$ cat config.mk
export PLATFORM = asap7
export DESIGN_NAME = multicycle_control
export DESIGN_NICKNAME = d
export VERILOG_FILES = /design/src/rtl/multicycle_control.sv
export SDC_FILE = /design/constraint.sdc
export NUM_CORES = 1
export LEC_CHECK = 0
export ABC_AREA = 1
export BUFFER_PORTS_ARGS = -buffer_cell BUFx2_ASAP7_75t_R
export CAP_MARGIN = 5
export CELL_PAD_IN_SITES_DETAIL_PLACEMENT = 2
export CELL_PAD_IN_SITES_GLOBAL_PLACEMENT = 2
export CORE_MARGIN = 1
export CORE_UTILIZATION = 36
export CORNER = TC
export CTS_CLUSTER_SIZE = 24
export DETAILED_ROUTE_END_ITERATION = 8
export PLACE_DENSITY_LB_ADDON = 0.1
export SLEW_MARGIN = 5
export SYNTH_ARGS = -nofsm -noshare
export SYNTH_HDL_FRONTEND = slang
export SYNTH_SLANG_ARGS = --single-unit
$ cat constraint.sdc
# times in ps, capacitances in fF
create_clock -name clk -period 745 [get_ports clk]
set_input_delay 111.75 -clock clk [delete_from_list [all_inputs] [get_ports clk]]
set_output_delay 111.75 -clock clk [all_outputs]
set_load 1 [all_outputs]
$ cat src/rtl/multicycle_control.sv
// Multi-cycle RV32 subset controller: sequences fetch/decode/execute/memory/writeback,
// drives datapath selects and strobes, and counts retired instructions.
module multicycle_control #(
   parameter int COUNT_W = 32
) (
   input  logic               clk,
   input  logic               rst,
   input  logic [6:0]         opcode,
   input  logic [2:0]         funct3,
   input  logic [6:0]         funct7,
   input  logic               zero,
   input  logic               mem_ready,
   output logic               pc_write,
   output logic               pc_src,
   output logic               ir_write,
   output logic               iord,
   output logic               mem_read,
   output logic               mem_write,
   output logic               reg_write,
   output logic               mem_to_reg,
   output logic               alu_src_a,
   output logic               illegal,
   output logic               retire,
   output logic [1:0]         alu_src_b,
   output logic [3:0]         alu_ctl,
   output logic [3:0]         state,
   output logic [COUNT_W-1:0] instret
);

   typedef enum logic [3:0] {
      S_FETCH    = 4'd0,
      S_DECODE   = 4'd1,
      S_EXEC_R   = 4'd2,
      S_EXEC_I   = 4'd3,
      S_MEM_ADDR = 4'd4,
      S_MEM_RD   = 4'd5,
      S_MEM_WR   = 4'd6,
      S_WB_ALU   = 4'd7,
      S_WB_MEM   = 4'd8,
      S_BRANCH   = 4'd9,
      S_TRAP     = 4'd15
   } state_t;

   localparam logic [3:0] ALU_ADD = 4'b0010;
   localparam logic [3:0] ALU_SUB = 4'b0110;
   localparam logic [3:0] ALU_AND = 4'b0000;
   localparam logic [3:0] ALU_OR  = 4'b0001;

   localparam logic [6:0] OP_R      = 7'b0110011;
   localparam logic [6:0] OP_I      = 7'b0010011;
   localparam logic [6:0] OP_LOAD   = 7'b0000011;
   localparam logic [6:0] OP_STORE  = 7'b0100011;
   localparam logic [6:0] OP_BRANCH = 7'b1100011;

   state_t state_r;
   state_t state_nx;

   logic is_add;
   logic is_sub;
   logic is_and;
   logic is_or;
   logic r_legal;

   // R-type function decode; opcode is held stable through the instruction
   assign is_add  = (opcode == OP_R) && ({funct7, funct3} == {7'b0000000, 3'b000});
   assign is_sub  = (opcode == OP_R) && ({funct7, funct3} == {7'b0100000, 3'b000});
   assign is_and  = (opcode == OP_R) && ({funct7, funct3} == {7'b0000000, 3'b111});
   assign is_or   = (opcode == OP_R) && ({funct7, funct3} == {7'b0000000, 3'b110});
   assign r_legal = is_add | is_sub | is_and | is_or;

   assign state = state_r;

   always_ff @(posedge clk) begin
      if (rst) begin
         state_r <= S_FETCH;
         instret <= '0;
      end else begin
         state_r <= state_nx;
         if (retire)
            instret <= instret + COUNT_W'(1);
      end
   end

   always_comb begin
      state_nx   = state_r;
      pc_write   = 1'b0;
      pc_src     = 1'b0;
      ir_write   = 1'b0;
      iord       = 1'b0;
      mem_read   = 1'b0;
      mem_write  = 1'b0;
      reg_write  = 1'b0;
      mem_to_reg = 1'b0;
      alu_src_a  = 1'b0;
      illegal    = 1'b0;
      retire     = 1'b0;
      alu_src_b  = 2'b00;
      alu_ctl    = ALU_AND;

      unique case (state_r)
         S_FETCH: begin
            mem_read  = 1'b1;
            alu_src_b = 2'b01;
            alu_ctl   = ALU_ADD;
            if (mem_ready) begin
               ir_write = 1'b1;
               pc_write = 1'b1;
               state_nx = S_DECODE;
            end
         end
         S_DECODE: begin
            alu_src_b = 2'b11;
            alu_ctl   = ALU_ADD;
            if (r_legal)
               state_nx = S_EXEC_R;
            else if ((opcode == OP_I) && (funct3 == 3'b000))
               state_nx = S_EXEC_I;
            else if (((opcode == OP_LOAD) || (opcode == OP_STORE)) && (funct3 == 3'b010))
               state_nx = S_MEM_ADDR;
            else if ((opcode == OP_BRANCH) && (funct3 == 3'b000))
               state_nx = S_BRANCH;
            else
               state_nx = S_TRAP;
         end
         S_EXEC_R: begin
            alu_src_a = 1'b1;
            alu_src_b = 2'b00;
            if (is_sub)
               alu_ctl = ALU_SUB;
            else if (is_and)
               alu_ctl = ALU_AND;
            else if (is_or)
               alu_ctl = ALU_OR;
            else
               alu_ctl = ALU_ADD;
            state_nx = S_WB_ALU;
         end
         S_EXEC_I: begin
            alu_src_a = 1'b1;
            alu_src_b = 2'b10;
            alu_ctl   = ALU_ADD;
            state_nx  = S_WB_ALU;
         end
         S_WB_ALU: begin
            reg_write = 1'b1;
            retire    = 1'b1;
            state_nx  = S_FETCH;
         end
         S_MEM_ADDR: begin
            alu_src_a = 1'b1;
            alu_src_b = 2'b10;
            alu_ctl   = ALU_ADD;
            state_nx  = (opcode == OP_LOAD) ? S_MEM_RD : S_MEM_WR;
         end
         S_MEM_RD: begin
            mem_read = 1'b1;
            iord     = 1'b1;
            if (mem_ready)
               state_nx = S_WB_MEM;
         end
         S_WB_MEM: begin
            reg_write  = 1'b1;
            mem_to_reg = 1'b1;
            retire     = 1'b1;
            state_nx   = S_FETCH;
         end
         S_MEM_WR: begin
            mem_write = 1'b1;
            iord      = 1'b1;
            if (mem_ready) begin
               retire   = 1'b1;
               state_nx = S_FETCH;
            end
         end
         S_BRANCH: begin
            alu_src_a = 1'b1;
            alu_src_b = 2'b00;
            alu_ctl   = ALU_SUB;
            pc_src    = 1'b1;
            pc_write  = zero;
            retire    = 1'b1;
            state_nx  = S_FETCH;
         end
         S_TRAP: begin
            illegal  = 1'b1;
            state_nx = S_TRAP;
         end
         // Unused encodings are treated as a corrupted controller
         default: begin
            state_nx = S_TRAP;
         end
      endcase
   end

endmodule

; Word level (Yosys, flattened, before mapping)
; Cells that the tools add are included.
[word_totals]
reg_bits = 36
inputBits = 21
word_cells = 74
out_inout_bits = 53
[classes]
n_addsub = 1
muxes = 26
n_reduce_logical = 20
n_eq_ne = 22
n_bitwise = 3
[ops]
columns = op, n
row1 = $add 32x1->32 const B, 1
row2 = $pmux 4 s7, 1
row3 = $mux 4, 6
row4 = $eq 10x3->1 const B, 2
row5 = $eq 4x3->1 const B, 4
row6 = $eq 7x6->1 const B, 2
row7 = $eq 4x4->1 const B, 3
row8 = $eq 10x9->1 const B, 1
row9 = $logic_not 10->1, 1
row10 = $mux 1, 10
row11 = $reduce_or 2->1, 5
row12 = $pmux 3 s3, 1
row13 = $eq 4x2->1 const B, 2
row14 = $reduce_or 4->1, 2
row15 = $eq 7x2->1 const B, 1
row16 = $eq 7x5->1 const B, 1
row17 = $eq 7x7->1 const B, 1
row18 = $logic_and 1x1->1, 7
row19 = $mux 2, 3
row20 = $mux 3, 2
row21 = $ne 2x2->1 const B, 3
row22 = $pmux 2 s3, 1
row23 = $eq 4x1->1 const B, 1
row24 = $logic_not 4->1, 1
row25 = other kinds (7), 10

; Longest topological paths before layout
; Gate-level depths: netlist of run 1.
[logic_depth]
word_depth = 7
ltp_mapped = 11

; Worst setup path after synthesis of run 1
; No wires, ideal clock.
[synth_path]
path_type = flip-flop to output port
startpoint = register state_r[2] (netlist: state[2])
endpoint = output port retire
n_path_buf = 1
arrival_time_ps = 230.4
setup_slack_ps = 402.8
stages_incl_launch_ff = 7
cell_sequence = DFFHQNx1 -> NOR2x2 -> NAND2x2 -> OAI21x1 -> INVx2 -> NAND2x2 -> BUFx6f
[synth_between]
elab_chain_len = 3
[synth_rtl]
columns = item, line
row1 = from (decl), 55  ; state_t state_r;
row2 = from (signal assigned), 78  ; state_r <= state_nx;
row3 = $eq 4x4->1 / $eq 4x3->1 (equally long branches), 100  ; unique case (state_r)
row4 = $reduce_or 3->1 (no source line), -
row5 = $pmux 1 s2 *, 100
row6 = to (decl), 23  ; output logic retire,
; Every way passes the cells marked *; elsewhere a longest branch is shown, timed or not.

; Worst setup path after layout of run 1
[layout_path]
startpoint = register state_r[3] (netlist: state[3])
endpoint = output port retire
; The elaborated chain is that of the path after synthesis.

==> results.sh, run 1 <==
export IMPL_grt_max_degree=24
export IMPL_power_frac_comb_pct=46.7
export IMPL_synth_nets=414
export IMPL_cp_common_cell="NAND2x2_ASAP7_75t_R"
export IMPL_cts_hold_repair_buffers=0
export IMPL_cts_tree="built"
export IMPL_die_area_um2=167.6
export IMPL_timing_critical_path_fanout_max=15
export IMPL_m2_length_um=407
export IMPL_grt_pass1_wl_um=1676
export IMPL_net_switching_power_uw=99.49
export IMPL_detailedRoute_firstIterationViolations=26
export IMPL_vdd_ir_drop_worst_mv=1.714
export IMPL_report_final_slew_viol_count=0
export IMPL_netlist_instances=393
export IMPL_drive_gt1_share_pct=30.02
export IMPL_cts_num_sinks=36
export IMPL_dieHeight_um=12.95
export IMPL_final_net_count=483
export IMPL_ys_seq_area_share_pct=24.34
export IMPL_worst_endpoint_required_ps=633
export IMPL_worstSetupStartpointType="flop"
export IMPL_antennaDiodeCount=0
export IMPL_final_cycle_utilization_of_the_critical_path_pct=60.51
export IMPL_p_seq_share_pct=30.6
export IMPL_cts_root_buffer="BUFx4_ASAP7_75t_R"
export IMPL_dieWidth_um=12.95
export IMPL_first_global_vias=3588
export IMPL_cpMaxStageDelayCell="DFFHQNx1_ASAP7_75t_R"
export IMPL_fin_setup_tns_ps=0
export IMPL_synth_cell_area_um2=43.13
export IMPL_ant_nets=0
export IMPL_slew_limit_headroom_pct=52.85
export IMPL_outcome="finished, final reports clean"
export IMPL_final_fill_count=840
export IMPL_hold_crit_path_type="reg2reg"
export IMPL_static_leakage_power_nw=44.30
export IMPL_routabilityCongestion=0.5221
export IMPL_m3RoutedLength_um=524
export IMPL_post_cts_resize_count=0
export IMPL_route_detailed_drc=0
export IMPL_endpoint_kind="output port"
export IMPL_grt_ovfl_total=0
export IMPL_vias=3377
export IMPL_hold_viol_final=0
export IMPL_yosys_warning_total=1
export IMPL_globalRouteTotalUtil_pct=7.817
export IMPL_yosys_cell_types_count=35
export IMPL_crit_path_cell_trace="INVx5, NOR2x2, NAND2x2, OAI21x1, INVx2, NAND2x2, BUFx2"
export IMPL_std_cell_rows=40
export IMPL_placed_cells=535
export IMPL_grt_setup_unrepaired="false"
export IMPL_yosys_most_used_dff="DFFHQNx1_ASAP7_75t_R"
export IMPL_htreeDepth=2
export IMPL_finalCriticalPeriod_ps=450.8
export IMPL_layout_cells_non_filler=543
export IMPL_wl_m4_um=59
export IMPL_clkLatencyLatePin_ps=58
export IMPL_worst_slew_pin_slew_ps=150.9
export IMPL_path_buf_inv=3
export IMPL_core_um2=117.8
export IMPL_cts_buffers=5
export IMPL_place_port_buffers=72
export IMPL_power_density_nw_per_um2=4688
export IMPL_setup_worst_path_class="reg2out"
export IMPL_routed_via_density=6.219
export IMPL_share_clk_of_total_power_pct=22.7
export IMPL_top_level_ports=74
export IMPL_timing_max_cap_violations=0
export IMPL_firstDrtPassIters=4
export IMPL_cp_data_arrival_time_ps=339
export IMPL_synthToLayoutAreaGrowth_pct=17.95
export IMPL_floorplan_initialDensity_pct=36.61
export IMPL_p_int_uw=138.9
export IMPL_ctsLongestPathBuffers=2
export IMPL_fin_worst_hold_slack_ps=58.28
export IMPL_timing_clock_skew_ps=3.884
export IMPL_clkSlewWorstSetupHoldPaths_ps=26
export IMPL_netSwitchingFraction_pct=41.72
export IMPL_cp_slowest_stage_delay_ps=80
export IMPL_syn_avg_cell_area_um2=0.1097
export IMPL_synthesis_stage_register_bit_count=36
export IMPL_setup_viol=0
export IMPL_finalWirelength_um=1030
export IMPL_async_flop_share_pct=0
export IMPL_highest_clock_rate_ghz=2.218
export IMPL_cts_repair_timing_setup_buffer_count=0
export IMPL_routed_wire_length_per_instance_um=1.897
export IMPL_critical_path_top_delay_family="simple AND/OR/NAND/NOR gates"
export IMPL_total_half_perimeter_wirelength_after_legalization_and_detailed_placement_um=836
==> power groups by stage <==
stage                     Sequential (mW)  Clock, mW  Combinational [mW]
after global routing               0.0735     0.0566               0.118
after detailed placement           0.0757          0               0.112
after CTS                          0.0733     0.0547               0.113
after global placement             0.0755          0               0.112
final                              0.0731     0.0540               0.111
after floorplan                    0.0730          0              0.0946
==> synth_stat cells, drive strengths merged, types with 2 or more instances <==
library cell / instances / share of area, %
BUF: 10 / 2.5
OR2: 2 / 0.41
NAND2: 47 / 10
AND3: 23 / 4.7
AND2: 26 / 5.4
AND5: 2 / 0.54
INV: 75 / 8.2
OAI21: 18 / 4.9
NAND3: 11 / 4.1
DFFHQN: 36 / 24
OA21: 7 / 1.7
AND4: 3 / 0.71
NOR3: 9 / 3.3
OR3: 12 / 2.4
AOI21: 28 / 7.6
AO21: 20 / 4.1
NOR2: 55 / 12
XOR2: 3 / 1.1
==> worst paths after layout <==
| path | endpoint | from | cells past startpoint | slack [ps] |
|---|---|---|---|---|
| worst min-delay path | instret[3]$_SDFFE_PP0P_ | instret[3]$_SDFFE_PP0P_ | 1 | 58 |
| worst min register to register | instret[3]$_SDFFE_PP0P_ | instret[3]$_SDFFE_PP0P_ | 1 | 58 |
| worst max register to register | instret[16]$_SDFFE_PP0P_ | state[1]$_SDFFE_PP0P_ | 7 | 388 |
| worst max-delay path | retire | state[3]$_SDFFE_PP0P_ | 7 | 294 |
==> layout make-up <==
cell class                      instances  area, µm²  share of cell area, %
Clock buffer                            7      1.152                  2.264
Multi-Input combinational cell        271      27.99                  55.03
Tie cell                                1    0.04374                0.08598
Inverter                               75      3.528                  6.936
Timing Repair Buffer                   72      5.249                  10.32
Sequential cell                        36      10.50                  20.64
Tap cell                               80      2.333                  4.586
Clock inverter                          1    0.07290                 0.1433
==> metal layers <==
layer | vias to the layer above | share of wire [%] | track usage, %
M1 | 1380 | - | -
M2 | 1823 | 40 | 16.19
M3 | 127 | 51 | 16.91
M4 | 47 | 5.7 | 2.417
M5 | 0 | 3.7 | 2.348
M6 | 0 | 0 | 0
M7 | - | 0 | 0
==> state kept, by name, summed over array words and instances (netlist names) <==
| name | cells |
|---|---|
| state | 4 |
| instret | 32 |
==> logic make-up (layout without fill, tap and decap cells) <==
| family | after synthesis | after routing | synth area share, % |
|---|---|---|---|
| AND/OR/NAND/NOR | 191 | 191 | 44.29 |
| XOR/XNOR | 3 | 3 | 1.116 |
| flip-flops | 36 | 36 | 24.34 |
| AO/OA/AOI/OAI | 77 | 77 | 19.51 |
| other | 1 | 1 | 0.1014 |
| buffers and inverters | 85 | 155 | 10.65 |
==> through the flow <==
step / power (mW) / worst slack (ps) / cell area (µm²) / util (%)
after global routing: 0.2482 / 281.1 / 50.87 / 43.18
after global placement: 0.1873 / 351.2 / 49.64 / 42.14
after floorplan: 0.1677 / 402.8 / 43.13 / -
after CTS: 0.2411 / 293.6 / 50.87 / 43.18
final: 0.2385 / 294.2 / 50.87 / 43.18
after detailed placement: 0.1881 / 350.4 / 49.64 / 42.14
==> layout by cell type, fill, tap and decap left out, drive strengths merged <==
cell type	n
OAI21	18
AOI21	28
AO21	20
OR4	1
XOR2	3
DFFHQN	36
NOR3	9
AND5	2
OR2	2
AND4	3
BUF	79
AO32	1
OA21	7
TIELO	1
NAND3	11
AND3	23
INV	76
NAND2	47
AOI22	1
NOR2	55
AO22	1
AND2	26
OR3	12
AOI211	1
==> worst register-to-register path, stage by stage, from the launching register on <==
cell and delay (ps):
DFFHQNx1_ASAP7_75t_R 94, NOR2x1_ASAP7_75t_R 39, AO22x1_ASAP7_75t_R 50, NOR2x2_ASAP7_75t_R 59
NOR2x1_ASAP7_75t_R 51, AO21x1_ASAP7_75t_R 33, NAND2x1_ASAP7_75t_R 13, NOR2x1_ASAP7_75t_R 15
No activity file was read; power rests on OpenSTA's default activity.
==> inputs of run 2 (changes only) <==
--- a/config.mk
+++ b/config.mk
@@ -11,7 +11,7 @@
 export CELL_PAD_IN_SITES_DETAIL_PLACEMENT = 2
 export CELL_PAD_IN_SITES_GLOBAL_PLACEMENT = 2
 export CORE_MARGIN = 1
-export CORE_UTILIZATION = 36
+export CORE_UTILIZATION = 34
 export CORNER = TC
 export CTS_CLUSTER_SIZE = 24
 export DETAILED_ROUTE_END_ITERATION = 8
==> constraint.sdc (replaced) <==
# times in ps, capacitances in fF
create_clock -name clk -period 422 [get_ports clk]
set_input_delay 63.3 -clock clk [delete_from_list [all_inputs] [get_ports clk]]
set_output_delay 63.3 -clock clk [all_outputs]
set_load 1 [all_outputs]
==> run 2 against run 1 <==
Against the previous run: flip-flop and latch count unchanged; sequential share of layout area down 0.20 points; combinational power up 77%; clock power up 110%; largest cell class unchanged; largest power group unchanged; highest routed layer unchanged.
==> results.sh, run 2 (same netlist as run 1, synthesis figures left out) <==
export IMPL_outcome="finished, final reports clean"
export IMPL_m2_length_um=422
export IMPL_detailedRoute_firstIterationViolations=93
export IMPL_crit_reg_reg_startpoint="state[1]$_SDFFE_PP0P_"
export IMPL_grt_ovfl_total=0
export IMPL_first_global_vias=3605
export IMPL_grt_pass1_wl_um=1702
export IMPL_post_cts_resize_count=0
export IMPL_r2r_end="instret[16]$_SDFFE_PP0P_"
export IMPL_grt_setup_unrepaired="false"
export IMPL_most_common_cell_after_layout_fill_and_taps_aside="BUFx2_ASAP7_75t_R"
export IMPL_static_leakage_power_nw=44.96
export IMPL_cts_num_sinks=36
export IMPL_total_half_perimeter_wirelength_after_legalization_and_detailed_placement_um=850.1
export IMPL_cts_tree="built"
export IMPL_m3RoutedLength_um=527
export IMPL_worstSetupStartpointType="flop"
export IMPL_route_detailed_drc=0
export IMPL_die_area_um2=175.9
export IMPL_antennaDiodeCount=0
export IMPL_synthToLayoutAreaGrowth_pct=19.10
export IMPL_hold_path_startpoint="rst"
export IMPL_routed_via_density=6.113
export IMPL_pre_cts_slack_ps=74.63
export IMPL_report_final_slew_viol_count=0
export IMPL_finalCriticalPeriod_ps=403.6
export IMPL_floorplan_initialDensity_pct=34.69
export IMPL_ant_nets=0
export IMPL_fin_setup_tns_ps=0
export IMPL_timing_max_cap_violations=0
export IMPL_vias=3344
export IMPL_highest_clock_rate_ghz=2.478
export IMPL_timing_clock_skew_ps=4.461
export IMPL_hold_crit_path_type="in2reg"
export IMPL_htreeDepth=2
export IMPL_firstDrtPassIters=2
export IMPL_final_net_count=485
export IMPL_wl_m4_um=48
export IMPL_final_cycle_utilization_of_the_critical_path_pct=95.64
export IMPL_ff2ff_setup_slack_ps=77
export IMPL_setup_viol=0
export IMPL_finalWirelength_um=1034
export IMPL_routed_wire_length_per_instance_um=1.890
export IMPL_drive_gt1_share_pct=30.32
export IMPL_setup_slack_ps=18.41
export IMPL_cts_hold_repair_buffers=0
export IMPL_place_port_buffers=72
export IMPL_cts_repair_timing_setup_buffer_count=0
export IMPL_layout_common_cells="BUFx2_ASAP7_75t_R, INVx1_ASAP7_75t_R, NOR2x1_ASAP7_75t_R, NAND2x1_ASAP7_75t_R, DFFHQNx1_ASAP7_75t_R"
export IMPL_largest_register_ff_count=32
export IMPL_globalRouteTotalUtil_pct=7.481
export IMPL_final_fill_count=860
export IMPL_hold_path_depth=3
export IMPL_std_cell_rows=41
export IMPL_clkSlewWorstSetupHoldPaths_ps=27
export IMPL_timing_critical_path_fanout_max=15
export IMPL_slew_limit_headroom_pct=64.16
export IMPL_clkLatencyLatePin_ps=59
export IMPL_dieHeight_um=13.26
export IMPL_setup_worst_path_class="reg2out"
export IMPL_power_density_nw_per_um2=8489
export IMPL_cts_root_buffer="BUFx4_ASAP7_75t_R"
export IMPL_worstRegToRegCells=9
export IMPL_routabilityCongestion=0.5238
export IMPL_whs_endpoint="instret[5]$_SDFFE_PP0P_"
export IMPL_hold_viol_final=0
export IMPL_cts_buffers=5
export IMPL_register_with_the_most_flip_flops="instret"
export IMPL_vdd_ir_drop_worst_mv=4.086
export IMPL_cp_data_arrival_time_ps=340
export IMPL_worst_slew_pin_slew_ps=114.7
export IMPL_dieWidth_um=13.26
export IMPL_worst_endpoint_required_ps=359
export IMPL_top_level_ports=74
export IMPL_core_um2=124.3
export IMPL_grt_max_degree=23
export IMPL_endpoint_kind="output port"
export IMPL_ctsLongestPathBuffers=2
-- run 2: changes by cell type in the layout (fill, tap and decap cells not counted) --
cell                change
BUFx10_ASAP7_75t_R      -1
BUFx24_ASAP7_75t_R      +1
BUFx3_ASAP7_75t_R       +2
INVx3_ASAP7_75t_R       -1
INVx5_ASAP7_75t_R       +1
-- run 2: layer usage --
layer	track usage [%]	vias up	part of all wire, %
M1	-	1384	-
M2	15.54	1802	41
M3	15.95	108	51
M4	2.721	50	4.6
M5	2.121	0	3.3
M6	0	0	0
M7	0	-	0
-- run 2: stage by stage --
step                      std cells  power (mW)  hold slack (ps)  util, %  cell area (µm²)
after floorplan                 393      0.2960            55.53        -            43.13
after global routing            547      0.4536            50.80    41.31            51.37
final                           547      0.4360            49.97    41.31            51.37
after CTS                       547      0.4418            49.81    41.31            51.37
after global placement          539      0.3320            58.42    40.11            49.88
after detailed placement        539      0.3321            58.95    40.11            49.88
-- run 2: worst max-delay path, stage by stage, from the launching register on --
cell	delay [ps]
DFFHQNx1_ASAP7_75t_R	94
INVx6_ASAP7_75t_R	17
NOR2x2_ASAP7_75t_R	22
NAND2x2_ASAP7_75t_R	14
OAI21x1_ASAP7_75t_R	20
INVx2_ASAP7_75t_R	20
NAND2x2_ASAP7_75t_R	51
BUFx2_ASAP7_75t_R	37
-- run 2: how the worst max path moves through the flow --
stage	startpoint	endpoint	slack, ps	depth (start not counted)
2_1_floorplan	state[2]$_SDFFE_PP0P_	instret[11]$_SDFFE_PP0P_	126	9
3_3_place_gp	state[1]$_SDFFE_PP0P_	instret[12]$_SDFFE_PP0P_	80	6
3_5_place_dp	state[1]$_SDFFE_PP0P_	instret[12]$_SDFFE_PP0P_	75	8
4_1_cts	state[1]$_SDFFE_PP0P_	retire	14	7
5_1_grt	state[1]$_SDFFE_PP0P_	retire	0.2	7
6_report	state[1]$_SDFFE_PP0P_	retire	18	7
-- run 2: final cells by class --
| cell class | count | area, µm² | area share (%) |
|---|---|---|---|
| clock buffer | 7 | 1.385 | 2.697 |
| clock inverter | 1 | 0.1021 | 0.1987 |
| inverter | 75 | 3.528 | 6.869 |
| multi-input combinational | 271 | 27.99 | 54.50 |
| sequential | 36 | 10.50 | 20.44 |
| tap | 82 | 2.391 | 4.655 |
| tie | 1 | 0.04374 | 0.08515 |
| timing repair buffer | 74 | 5.424 | 10.56 |
-- run 2: power by group --
group | total, mW | internal, mW | switching (mW) | leakage, nW
Clock | 0.111 | 0.0700 | 0.0413 | 2.16
Combinational | 0.196 | 0.0767 | 0.119 | 34.9
Sequential | 0.129 | 0.113 | 0.0159 | 7.91
